==> config.mk <==
export PLATFORM = ihp-sg13g2
export DESIGN_NAME = pipe_exe_muldiv
export DESIGN_NICKNAME = d
export VERILOG_FILES = /design/src/rtl/pipe_pkg.sv /design/src/rtl/muldiv_seq.sv /design/src/rtl/pipe_exe_muldiv.sv
export SDC_FILE = /design/constraint.sdc
export NUM_CORES = 1
export LEC_CHECK = 0
export BUFFER_PORTS_ARGS = -buffer_cell sg13g2_buf_2
export CAP_MARGIN = 20
export CORE_MARGIN = 22
export CORE_UTILIZATION = 65
export CTS_CLUSTER_SIZE = 8
export DETAILED_ROUTE_END_ITERATION = 12
export GPL_TIMING_DRIVEN = 0
export PLACE_DENSITY_LB_ADDON = 0.3
export RECOVER_POWER = 50
export SETUP_SLACK_MARGIN = 0.2
export SYNTH_ARGS = -nofsm -noshare
export SYNTH_HDL_FRONTEND = slang
export SYNTH_SLANG_ARGS = --single-unit
==> constraint.sdc <==
create_clock -name clock -period 4.7 [get_ports clock]
set_input_delay 0.47 -clock clock [delete_from_list [all_inputs] [get_ports clock]]
set_output_delay 0.47 -clock clock [all_outputs]
set_load 0.05 [all_outputs]
==> src/rtl/pipe_pkg.sv <==
// Shared encodings for the EX stage: ALU op codes, mul/div op codes, mul/div FSM states.
// Optional build macro PIPE_FAST_MULT_EN is consumed by muldiv_seq.
package pipe_pkg;

  localparam logic [3:0] ALU_ADD = 4'b0000;
  localparam logic [3:0] ALU_SUB = 4'b0100;
  localparam logic [3:0] ALU_AND = 4'b0001;
  localparam logic [3:0] ALU_OR  = 4'b0101;
  localparam logic [3:0] ALU_XOR = 4'b0010;
  localparam logic [3:0] ALU_LUI = 4'b0110;
  localparam logic [3:0] ALU_SLL = 4'b0011;
  localparam logic [3:0] ALU_SRL = 4'b0111;
  localparam logic [3:0] ALU_SRA = 4'b1111;

  localparam logic [1:0] MD_MULT  = 2'b00;
  localparam logic [1:0] MD_MULTU = 2'b01;
  localparam logic [1:0] MD_DIV   = 2'b10;
  localparam logic [1:0] MD_DIVU  = 2'b11;

  typedef enum logic [1:0] {
    MD_IDLE = 2'd0,
    MD_BUSY = 2'd1,
    MD_FIX  = 2'd2
  } md_state_t;

  // Magnitude of v when it is a signed operand, otherwise v unchanged.
  function automatic logic [31:0] abs_if(input logic [31:0] v, input logic sgn);
    return (sgn && v[31]) ? (~v + 32'd1) : v;
  endfunction

endpackage

==> src/rtl/muldiv_seq.sv <==
// Iterative multiply/divide engine with architectural HI/LO; FSM state exported on o_state.
// PIPE_FAST_MULT_EN: mult/multu finish through a combinational multiplier (IDLE -> FIX).
module muldiv_seq import pipe_pkg::*; #(
  parameter int MD_ITER = 32
) (
  input  logic        clock,
  input  logic        reset,
  input  logic        i_start,
  input  logic [1:0]  i_op,
  input  logic [31:0] i_a,
  input  logic [31:0] i_b,
  output logic [31:0] o_hi,
  output logic [31:0] o_lo,
  output md_state_t   o_state
);

  localparam int CW = $clog2(MD_ITER + 1);
  localparam logic [CW-1:0] LAST = CW'(MD_ITER - 1);

  md_state_t   r_state, w_next;
  logic [CW-1:0] r_cnt;
  logic [63:0] r_acc;
  logic [31:0] r_dvsr, r_a_raw, r_hi, r_lo;
  logic        r_is_div, r_neg_res, r_neg_rem, r_div0;

  logic        w_signed, w_is_div;
  logic [31:0] w_a_abs, w_b_abs;
  logic [32:0] w_madd;
  logic [63:0] w_mul_next, w_div_next, w_prod;
  logic [31:0] w_part, w_sub, w_fix_hi, w_fix_lo;
  logic        w_ge;

  assign w_signed = (i_op == MD_MULT) || (i_op == MD_DIV);
  assign w_is_div = (i_op == MD_DIV) || (i_op == MD_DIVU);
  assign w_a_abs  = abs_if(i_a, w_signed);
  assign w_b_abs  = abs_if(i_b, w_signed);

  // Multiply: acc = {partial, multiplier}; add multiplicand into the top half, shift right.
  assign w_madd     = {1'b0, r_acc[63:32]} + (r_acc[0] ? {1'b0, r_dvsr} : 33'd0);
  assign w_mul_next = {w_madd, r_acc[31:1]};

  // Divide: acc = {remainder, dividend}; acc[63] set means the shifted remainder exceeds 32 bits.
  assign w_part     = {r_acc[62:32], r_acc[31]};
  assign w_ge       = r_acc[63] | (w_part >= r_dvsr);
  assign w_sub      = w_part - r_dvsr;
  assign w_div_next = {(w_ge ? w_sub : w_part), r_acc[30:0], w_ge};

  assign w_prod = r_neg_res ? (~r_acc + 64'd1) : r_acc;

  always_comb begin
    w_fix_hi = '0;
    w_fix_lo = '0;
    if (r_div0) begin
      w_fix_hi = r_a_raw;
      w_fix_lo = '1;
    end else if (r_is_div) begin
      w_fix_lo = r_neg_res ? (~r_acc[31:0] + 32'd1) : r_acc[31:0];
      w_fix_hi = r_neg_rem ? (~r_acc[63:32] + 32'd1) : r_acc[63:32];
    end else begin
      w_fix_hi = w_prod[63:32];
      w_fix_lo = w_prod[31:0];
    end
  end

  always_comb begin
    w_next = r_state;
    case (r_state)
      MD_IDLE: begin
        if (i_start) begin
`ifdef PIPE_FAST_MULT_EN
          w_next = w_is_div ? MD_BUSY : MD_FIX;
`else
          w_next = MD_BUSY;
`endif
        end
      end
      MD_BUSY: if (r_cnt == LAST) w_next = MD_FIX;
      MD_FIX:  w_next = MD_IDLE;
      default: w_next = MD_IDLE;
    endcase
  end

  always_ff @(posedge clock) begin
    if (reset) r_state <= MD_IDLE;
    else       r_state <= w_next;
  end

  always_ff @(posedge clock) begin
    if (reset) begin
      r_cnt     <= '0;
      r_acc     <= '0;
      r_dvsr    <= '0;
      r_a_raw   <= '0;
      r_hi      <= '0;
      r_lo      <= '0;
      r_is_div  <= 1'b0;
      r_neg_res <= 1'b0;
      r_neg_rem <= 1'b0;
      r_div0    <= 1'b0;
    end else begin
      case (r_state)
        MD_IDLE: begin
          if (i_start) begin
            r_cnt     <= '0;
            r_is_div  <= w_is_div;
            r_neg_res <= w_signed & (i_a[31] ^ i_b[31]);
            r_neg_rem <= w_signed & i_a[31];
            r_div0    <= w_is_div & (i_b == 32'd0);
            r_a_raw   <= i_a;
            r_dvsr    <= w_is_div ? w_b_abs : w_a_abs;
`ifdef PIPE_FAST_MULT_EN
            r_acc     <= w_is_div ? {32'd0, w_a_abs} : ({32'd0, w_a_abs} * {32'd0, w_b_abs});
`else
            r_acc     <= {32'd0, (w_is_div ? w_a_abs : w_b_abs)};
`endif
          end
        end
        MD_BUSY: begin
          r_cnt <= r_cnt + CW'(1);
          r_acc <= r_is_div ? w_div_next : w_mul_next;
        end
        MD_FIX: begin
          r_cnt <= '0;
          r_hi  <= w_fix_hi;
          r_lo  <= w_fix_lo;
        end
        default: ;
      endcase
    end
  end

  assign o_hi    = r_hi;
  assign o_lo    = r_lo;
  assign o_state = r_state;

endmodule

==> src/rtl/pipe_exe_muldiv.sv <==
// EX stage: combinational ALU, HI/LO read mux and mul/div hazard stall around muldiv_seq.
// Build macro PIPE_FAST_MULT_EN selects the single-cycle multiplier inside muldiv_seq.
module pipe_exe_muldiv import pipe_pkg::*; #(
  parameter int MD_ITER = 32
) (
  input  logic        clock,
  input  logic        reset,
  input  logic [3:0]  ealuc,
  input  logic [31:0] ea,
  input  logic [31:0] eb,
  input  logic [31:0] eimm,
  input  logic [4:0]  esa,
  input  logic        ealuimm,
  input  logic        eshift,
  input  logic        emd_start,
  input  logic [1:0]  emd_op,
  input  logic        emfhi,
  input  logic        emflo,
  input  logic        ecancel,
  output logic [31:0] ealu,
  output logic        md_stall,
  output logic        md_busy
);

  logic [31:0] w_b, w_alu, w_hi, w_lo;
  logic [4:0]  w_sa;
  logic        w_start;
  md_state_t   w_state;

  assign w_b  = ealuimm ? eimm : eb;
  assign w_sa = eshift ? esa : ea[4:0];

  always_comb begin
    w_alu = '0;
    case (ealuc)
      ALU_ADD: w_alu = ea + w_b;
      ALU_SUB: w_alu = ea - w_b;
      ALU_AND: w_alu = ea & w_b;
      ALU_OR:  w_alu = ea | w_b;
      ALU_XOR: w_alu = ea ^ w_b;
      ALU_LUI: w_alu = {w_b[15:0], 16'd0};
      ALU_SLL: w_alu = w_b << w_sa;
      ALU_SRL: w_alu = w_b >> w_sa;
      ALU_SRA: w_alu = $signed(w_b) >>> w_sa;
      default: w_alu = '0;
    endcase
  end

  assign ealu = emfhi ? w_hi : (emflo ? w_lo : w_alu);

  // Only instructions touching HI/LO or the engine wait; everything else flows past.
  assign md_busy  = (w_state != MD_IDLE);
  assign md_stall = md_busy & (emd_start | emfhi | emflo);
  assign w_start  = emd_start & ~ecancel & ~md_stall;

  muldiv_seq #(.MD_ITER(MD_ITER)) u_muldiv (
    .clock   (clock),
    .reset   (reset),
    .i_start (w_start),
    .i_op    (emd_op),
    .i_a     (ea),
    .i_b     (eb),
    .o_hi    (w_hi),
    .o_lo    (w_lo),
    .o_state (w_state)
  );

endmodule

# After elaboration in Yosys (flattened, before gate mapping)
# Index checks and enable logic that the tools add are counted.
# totals
register_bits	204
input_bits	115
# op_classes
add_sub_neg	10
n_lt_le_gt_ge	1
eq_ne	15
n_shift	3
mux	26
bitwise	20
n_reduce_logical	15
# ops
operator	n
32-bit 2-to-1 mux	15
32-bit case mux with 9 select lines	1
64-bit 2-to-1 mux	3
32-bit by 1-bit adder with 32-bit output (second input constant)	4
32-bit inverter	4
64-bit case mux with 2 select lines	1
64-bit by 1-bit adder with 64-bit output (second input constant)	1
64-bit inverter	1
32-bit subtractor	2
32-bit by 33-bit adder with 33-bit output	1
32-bit adder	1
32-bit AND	1
32-bit >= comparator	1
32-bit logical NOT	1
32-bit bitwise OR	1
32-bit by 5-bit left shift with 32-bit output	1
32-bit by 5-bit >> shifter with 32-bit output	1
32-bit by 5-bit >>> shifter with 32-bit output	1
32-bit XOR	1
6-bit case mux with 3 select lines	1
4-bit by 3-bit equality test with 1-bit output (second input constant)	4
4-bit by 2-bit equality test with 1-bit output (second input constant)	2
2-bit AND reduction	4
6-bit by 1-bit adder with 6-bit output (second input constant)	1
20 further kinds	36

# Longest topological paths before layout
# Gate-level depths: netlist of run 1.
# depth
word_depth	7
depth_mapped	27

# Hierarchy
# A second synthesis of run 1 with hierarchy kept.
# hier_totals
cells_unflattened	4155
area_unflattened_um2	48300.2
# modules_own_cells
module	instances	cells_per_inst	area_each_um2	seq_area_each_um2
muldiv_seq	1	2537	32027.8	9993.7
pipe_exe_muldiv	1	1618	16272.4	0.0

# Worst setup path after synthesis of run 1
# OpenSTA, ideal clock, no wires.
# synth_timing
path_type	in2out
startpoint	input port ealuimm
endpoint	output port ealu[28]
t_arrival_ns	3.526
t_required_ns	4.230
setup_slack_ns	0.704
cell_stages	25
path_buffers	6
path_cell_list	buf_16 mux2_1 buf_4 or2_1 buf_4 or4_1 buf_8 o21ai_1 xnor2_1 xnor2_1 or4_1 and3_2 buf_8 a21oi_1 a21oi_2 nor4_1 nor3_2 a21o_1 and2_1 buf_1 o21ai_1 nand2_1 xor2_1 a21oi_1 o21ai_1
# synth_between
elab_chain_cells	5
elab_cells_between_ends	12
# synth_rtl
item	line	text
start, declared	pipe_exe_muldiv.sv:13	input logic ealuimm,
32-bit 2-to-1 mux (*)	pipe_exe_muldiv.sv:30	assign w_b = ealuimm ? eimm : eb;
32-bit subtractor (tied with other cells)	pipe_exe_muldiv.sv:37	ALU_SUB: w_alu = ea - w_b;
32-bit case mux with 9 select lines (*)	pipe_exe_muldiv.sv:35	case (ealuc)
32-bit 2-to-1 mux (*) (2 in a row)	pipe_exe_muldiv.sv:49	assign ealu = emfhi ? w_hi : (emflo ? w_lo : w_alu);
end, declared	pipe_exe_muldiv.sv:20	output logic [31:0] ealu,
# Every way passes the cells marked *; elsewhere a longest branch is shown, timed or not.

# Worst setup path after layout of run 1
# layout_timing
startpoint	input port ealuimm
endpoint	output port ealu[31]
# Same word-level chain as after synthesis.

==> qor.yml, run 1 <==
clocking:
  clock_sinks: 204
  cts_tree: "built"
  clock_path_buffers: 3
  cts-htree-levels: 2
  path_clk_slew_ns: 0.03
  clockRootBuffer: "buf_8"
  numCtsBuffers: 31
  insertion_delay_ns: 0.32
critical_path:
  crit_top_cell: "buf_8"
  critPathCaptureType: "primary output"
  critical_path.top_delay_family: "simple AND/OR/NAND/NOR gates"
  worstSetupPathType: "in2out"
  crit_required_ns: 4.23
  critPathLaunchType: "input port"
  cp_slowest_cell: "xnor2_1"
  critical_path_buf_inv_count: 11
  crit_arrival_ns: 4.13
  worstPathMaxFanout: 6
  crit_path_max_incr_delay_ns: 0.24
power_and_ir_drop:
  power_mw: 5.813
  power.density_mw_per_mm2: 109.5
  ir_worst_vdd_mv: 3.127
  leakage_nw: 1349
synthesis:
  ys_warn_count: 1
  ys_ff_latch: 204
  synthFlopType: "dfrbpq_1"
  syn_area_mm2: 0.04593
  synth_cells: 3941
  yosysUniqueCellTypes: 40
  syn_area_per_cell_um2: 11.65
  seq_area_frac_synth_pct: 21.76
timing:
  post-route-period-util_pct: 97.94
  clock.fmax_ghz: 0.2172
  finClkSkew_ns: 0.01728
  setup_violations: 0
  slew_headroom_pct: 82.91
  drv_fanout: 0
  min_period_ns: 4.603
  tightest_slew_ns: 0.4285
  finalHoldViolCount: 0
  rsz0062_at_grt: "true"
  drv_slew: 0
min_path:
  holdCritPathClass: "reg2reg"
global_route:
  track_usage_pct: 21.06
  grt_pass1_vias: 29990
  antenna_found_initial: 0
  grt_overflow: 0
  grt_max_degree: 9
  grt_pass1_wl_mm: 230.5
detailed_routing:
  num_vias: 33570
  drt_iter0_markers: 4563
  routedWlPerCell_um: 35.23
  totalWireLength_mm: 163.2
  drt_first_pass_iters: 5
  antenna_left: 0
  drc: 0
  vias_per_cell: 7.248
final_layout:
  area_delta_synth_final_pct: 15.62
  layout.nets: 4745
  num_antenna_cells: 0
  fillers: 3420
  mostFrequentLayoutCells: "buf_1, a21oi_1, nand2_1, nor2_1, o21ai_1"
  drive_above_1_share_pct: 7.232
  postLayoutCellArea_mm2: 0.05310
  final_common_cell: "buf_1"
floorplanning:
  row_count: 70
  io_pins: 149
  start_util_pct: 65.39
  die_area_mm2: 0.09599
  num_tap_cells: 0
  die_h_um: 309.8
  die_width_um: 309.8
  core-area_mm2: 0.07024
placed_design:
  place_congestion: 0.6734
  port_buffers: 96
  dp_hpwl_mm: 134.4
  placed_area_mm2: 0.05042
run:
  cap_violations: 0
outcome:
  outcome: "finished, final reports clean"
[final timing paths]
kind / startpoint / to / slack [ns] / depth (start not counted)
min: u_muldiv.o_hi[28] / u_muldiv.o_hi[28] / 0.30 / 2
max: ealuimm / ealu[31] / 0.1 / 30
min reg2reg: u_muldiv.o_hi[28] / u_muldiv.o_hi[28] / 0.30 / 2
max reg2reg: u_muldiv.r_acc[1] / u_muldiv.o_hi[30] / 0.30 / 24
[timing repair]
action	CTS	global route
resized for setup	87	72
hold buffers	0	0
pin swaps	28	50
setup endpoints to repair	32	37
setup buffers	25	36
[power by group]
| part | internal (mW) | switching (mW) |
|---|---|---|
| clock network | 0.940 | 0.543 |
| logic | 0.665 | 1.23 |
| registers | 2.42 | 0.0122 |
| total | 4.03 | 1.79 |
[logic make-up (layout without fill, tap and decap cells)]
group | count (synthesis) | count (layout) | synth area share [%]
buf+inv | 636 | 1124 | 10.51
xor+xnor | 312 | 312 | 9.861
flops | 204 | 204 | 21.76
compound gates | 1124 | 1124 | 24.02
simple gates | 1495 | 1495 | 27.11
other cells | 1 | 204 | 0.01580
mux | 169 | 169 | 6.720
[tightest hold or removal path: stages (launching register included)]
cell and delay (ns):
dfrbpq_1 0.18, nand2_1 0.04, a21oi_1 0.05
[stage by stage]
step                      setup slack, ns  utilization [%]  hold WS (ns)  instances  TNS [ns]
after floorplan                    0.7043                -        0.2733       4144         0
after global placement             0.2890            68.73        0.2821       4240         0
after detailed placement           -1.223            71.79        0.2881       4536    -30.17
after CTS                          0.2037            74.64        0.2965       4596         0
after global routing            -0.008641            75.60        0.3046       4632  -0.01342
final                             0.09674            75.60        0.3027       4632         0
[layout make-up]
| type | instances | area [um^2] | share of cell area [%] |
|---|---|---|---|
| clock inverter | 2 | 14.52 | 0.02734 |
| tie | 204 | 1481 | 2.788 |
| timing repair buffer | 453 | 3952 | 7.442 |
| buffer | 515 | 4228 | 7.961 |
| multi-input combinational | 3100 | 31380 | 59.09 |
| sequential | 204 | 9994 | 18.82 |
| clock buffer | 33 | 1388 | 2.614 |
| inverter | 121 | 665.9 | 1.254 |
[registers in the layout, summed over array words and instances, names as in the netlist]
| signal | flops |
|---|---|
| u_muldiv.r_is_div | 1 |
| u_muldiv.r_dvsr | 32 |
| u_muldiv.r_cnt | 6 |
| u_muldiv.o_state | 2 |
| u_muldiv.o_hi | 32 |
| u_muldiv.r_a_raw | 32 |
| u_muldiv.r_neg_rem | 1 |
| u_muldiv.r_neg_res | 1 |
| u_muldiv.o_lo | 32 |
| u_muldiv.r_acc | 64 |
| u_muldiv.r_div0 | 1 |
[cell usage after synthesis (2+ instances only)]
cell type / n / area, um^2
a21o_1: 55 / 698.5
nor4_2: 7 / 152.4
nand2b_1: 69 / 626.0
buf_1: 423 / 3070
a22oi_1: 81 / 878.7
and4_1: 4 / 58.06
xnor2_1: 239 / 3469
or4_1: 18 / 261.3
or2_1: 23 / 208.7
nand2b_2: 2 / 29.03
nand2_1: 447 / 3244
or3_1: 10 / 127.0
and2_1: 69 / 626.0
and3_1: 11 / 139.7
nor3_2: 4 / 65.32
mux2_1: 168 / 3048
nor2_1: 447 / 3244
dfrbpq_1: 204 / 9994
nor3_1: 115 / 1043
buf_4: 26 / 377.4
nand3_1: 112 / 1016
nand3b_1: 13 / 165.1
o21ai_1: 388 / 3520
nor4_1: 43 / 468.1
a221oi_1: 85 / 1234
nor2b_1: 70 / 635.0
a21oi_2: 5 / 72.58
nor2_2: 2 / 21.77
buf_8: 6 / 141.5
nand4_1: 23 / 250.4
nand2_2: 4 / 43.55
xor2_1: 73 / 1060
inv_1: 121 / 658.6
buf_2: 59 / 535.2
a21oi_1: 510 / 4627
[routing by layer]
metal	global-route usage, %	routed length (um)
Metal2	45.22	57550
Metal5	0.9134	3800
Metal4	6.564	31420
Metal3	33.33	70420
(Power assumes the default switching activity.)
==> run 2, diff against run 1 <==
--- a/config.mk
+++ b/config.mk
@@ -11,7 +11,6 @@
 export CORE_UTILIZATION = 65
 export CTS_CLUSTER_SIZE = 8
 export DETAILED_ROUTE_END_ITERATION = 12
-export GPL_TIMING_DRIVEN = 0
 export PLACE_DENSITY_LB_ADDON = 0.3
 export RECOVER_POWER = 50
 export SETUP_SLACK_MARGIN = 0.2
==> constraint.sdc (replaced) <==
create_clock -name clock -period 5.5 [get_ports clock]
set_input_delay 0.55 -clock clock [delete_from_list [all_inputs] [get_ports clock]]
set_output_delay 0.55 -clock clock [all_outputs]
set_load 0.05 [all_outputs]
==> run 2 against run 1 <==
Against the previous run: non-clock buffer count fell by 432; clock skew fell by 0.0037 ns; register-to-register slack improved by 0.64 ns; die area did not move; clock power fell by 14%; worst setup slack improved by 0.50 ns; sequential share of layout area rose by 1.7 points; sequential power fell by 13%; largest cell class unchanged; highest routed layer unchanged.
==> qor.yml, run 2 (synthesized netlist as in run 1, its figures left out) <==
clocking:
  cts_tree: "built"
  cts-htree-levels: 2
  path_clk_slew_ns: 0.03
  cts_hold_buf: 0
  numCtsBuffers: 31
  insertion_delay_ns: 0.32
  cts_setup_buffers: 0
  clock_sinks: 204
  clock_path_buffers: 3
  clockRootBuffer: "buf_8"
  post_cts_resize_count: 0
placed_design:
  dp_hpwl_mm: 111.1
  port_buffers: 148
  dp.cells: 4165
  place_congestion: 0.6369
final_layout:
  largest_reg_flops: 64
  multi_input_area_mm2: 0.03107
  num_antenna_cells: 0
  largest_register: "u_muldiv.r_acc"
  layout.cells.non_filler: 4200
  postLayoutCoreUtil_pct: 69.41
  fillers: 3769
  final-seq-area_mm2: 0.009994
  mostFrequentLayoutCells: "a21oi_1, nand2_1, nor2_1, buf_1, o21ai_1"
  area_delta_synth_final_pct: 6.151
  final_common_cell: "a21oi_1"
  drive_above_1_share_pct: 4.762
  layout.nets: 4313
critical_path:
  worstSetupPathType: "in2out"
  startpoint: "ealuimm"
  r2r_slack_ns: 0.94
  critPathLaunchType: "input port"
  critical_path_buf_inv_count: 8
  crit_path_max_incr_delay_ns: 0.21
  reg2reg_to: "u_muldiv.o_hi[27]"
  crit_arrival_ns: 4.36
  cp_slowest_cell: "xnor2_1"
  worst-r2r-cell-count: 20
  crit_top_cell: "buf_1"
  critPathCapture: "ealu[25]"
  r2r_start: "u_muldiv.r_acc[1]"
  critPathCaptureType: "primary output"
  worstPathMaxFanout: 8
  worst-path-stages: 26
  critical_path.top_delay_family: "buffers and inverters"
  crit_required_ns: 4.95
min_path:
  holdCritPathClass: "reg2reg"
  whs_path_depth: 2
power_and_ir_drop:
  power.density_mw_per_mm2: 97.04
  leakage_nw: 1532
  ir_worst_vdd_mv: 2.118
  power_mw: 4.731
floorplanning:
  die_h_um: 309.8
  die_area_mm2: 0.09599
  row_count: 70
  die_width_um: 309.8
  num_tap_cells: 0
  start_util_pct: 65.39
  core-area_mm2: 0.07024
  io_pins: 149
global_route:
  grt_pass1_vias: 26710
  grt_max_degree: 9
  antenna_found_initial: 0
  grt_overflow: 0
  grt_pass1_wl_mm: 193.1
  track_usage_pct: 17.26
detailed_routing:
  wl_metal3_mm: 60.08
  num_vias: 29470
  totalWireLength_mm: 132.9
  wl_metal4_mm: 17.84
  drc: 0
  wirelength_metal2_mm: 53.60
  drt_first_pass_iters: 5
  vias_per_cell: 7.015
  routedWlPerCell_um: 31.64
  antenna_left: 0
  drt_iter0_markers: 3125
timing:
  whs_ns: 0.2980
  finClkSkew_ns: 0.01356
  rsz0062_at_grt: "false"
  setup_violations: 0
  final.setup.tns_ns: 0
  post-route-period-util_pct: 89.23
  clock.fmax_ghz: 0.2038
  finalHoldViolCount: 0
  drv_fanout: 0
  min_period_ns: 4.908
  slew_headroom_pct: 62.96
  tightest_slew_ns: 0.9288
  drv_slew: 0
run:
  cap_violations: 0
outcome:
  outcome: "finished, final reports clean"
run 2: metrics by stage:
| step | cell area, um^2 | setup slack [ns] |
|---|---|---|
| floorplan | 47400 | 1.344 |
| global placement | 47390 | 0.7244 |
| detailed placement | 47390 | 0.5866 |
| CTS | 48790 | 0.5779 |
| global route | 48750 | 0.3044 |
| finish | 48750 | 0.5925 |
run 2: tightest hold or removal path, stage by stage, from the launching register on:
cell	delay [ns]
dfrbpq_1	0.18
nand2_1	0.04
a21oi_1	0.05
run 2: final cells by class:
| type | count | share of cell area (%) |
|---|---|---|
| multi-input cells | 3100 | 63.73 |
| clock inverters | 2 | 0.02977 |
| clock buffers | 33 | 2.847 |
| tie cells | 204 | 3.037 |
| repair buffers | 536 | 8.508 |
| flip-flops and latches | 204 | 20.50 |
| inverters | 121 | 1.351 |
run 2: where the power goes:
| part | switching (mW) | internal (mW) |
|---|---|---|
| sequential | 0.0432 | 2.07 |
| clock | 0.463 | 0.803 |
| combinational | 0.877 | 0.474 |
| total | 1.38 | 3.35 |
run 2: worst min path at each step:
| stage | from | end | slack [ns] |
|---|---|---|---|
| 6_report | u_muldiv.r_a_raw[30] | u_muldiv.r_a_raw[30] | 0.30 |
| 5_1_grt | u_muldiv.r_a_raw[15] | u_muldiv.r_a_raw[15] | 0.31 |
| 4_1_cts | u_muldiv.r_a_raw[30] | u_muldiv.r_a_raw[30] | 0.30 |
| 3_5_place_dp | u_muldiv.r_a_raw[30] | u_muldiv.r_a_raw[30] | 0.29 |
| 3_3_place_gp | u_muldiv.r_a_raw[30] | u_muldiv.r_a_raw[30] | 0.28 |
| 2_1_floorplan | u_muldiv.o_hi[0] | u_muldiv.o_hi[0] | 0.27 |
run 2: metal layers:
metal | GRT usage, % | share of wire [%] | vias up
Metal5 | 0.2504 | 1.0 | -
Metal4 | 2.737 | 13 | 133
Metal3 | 28.15 | 45 | 2148
Metal2 | 39.26 | 40 | 13400
Metal1 | - | - | 13780
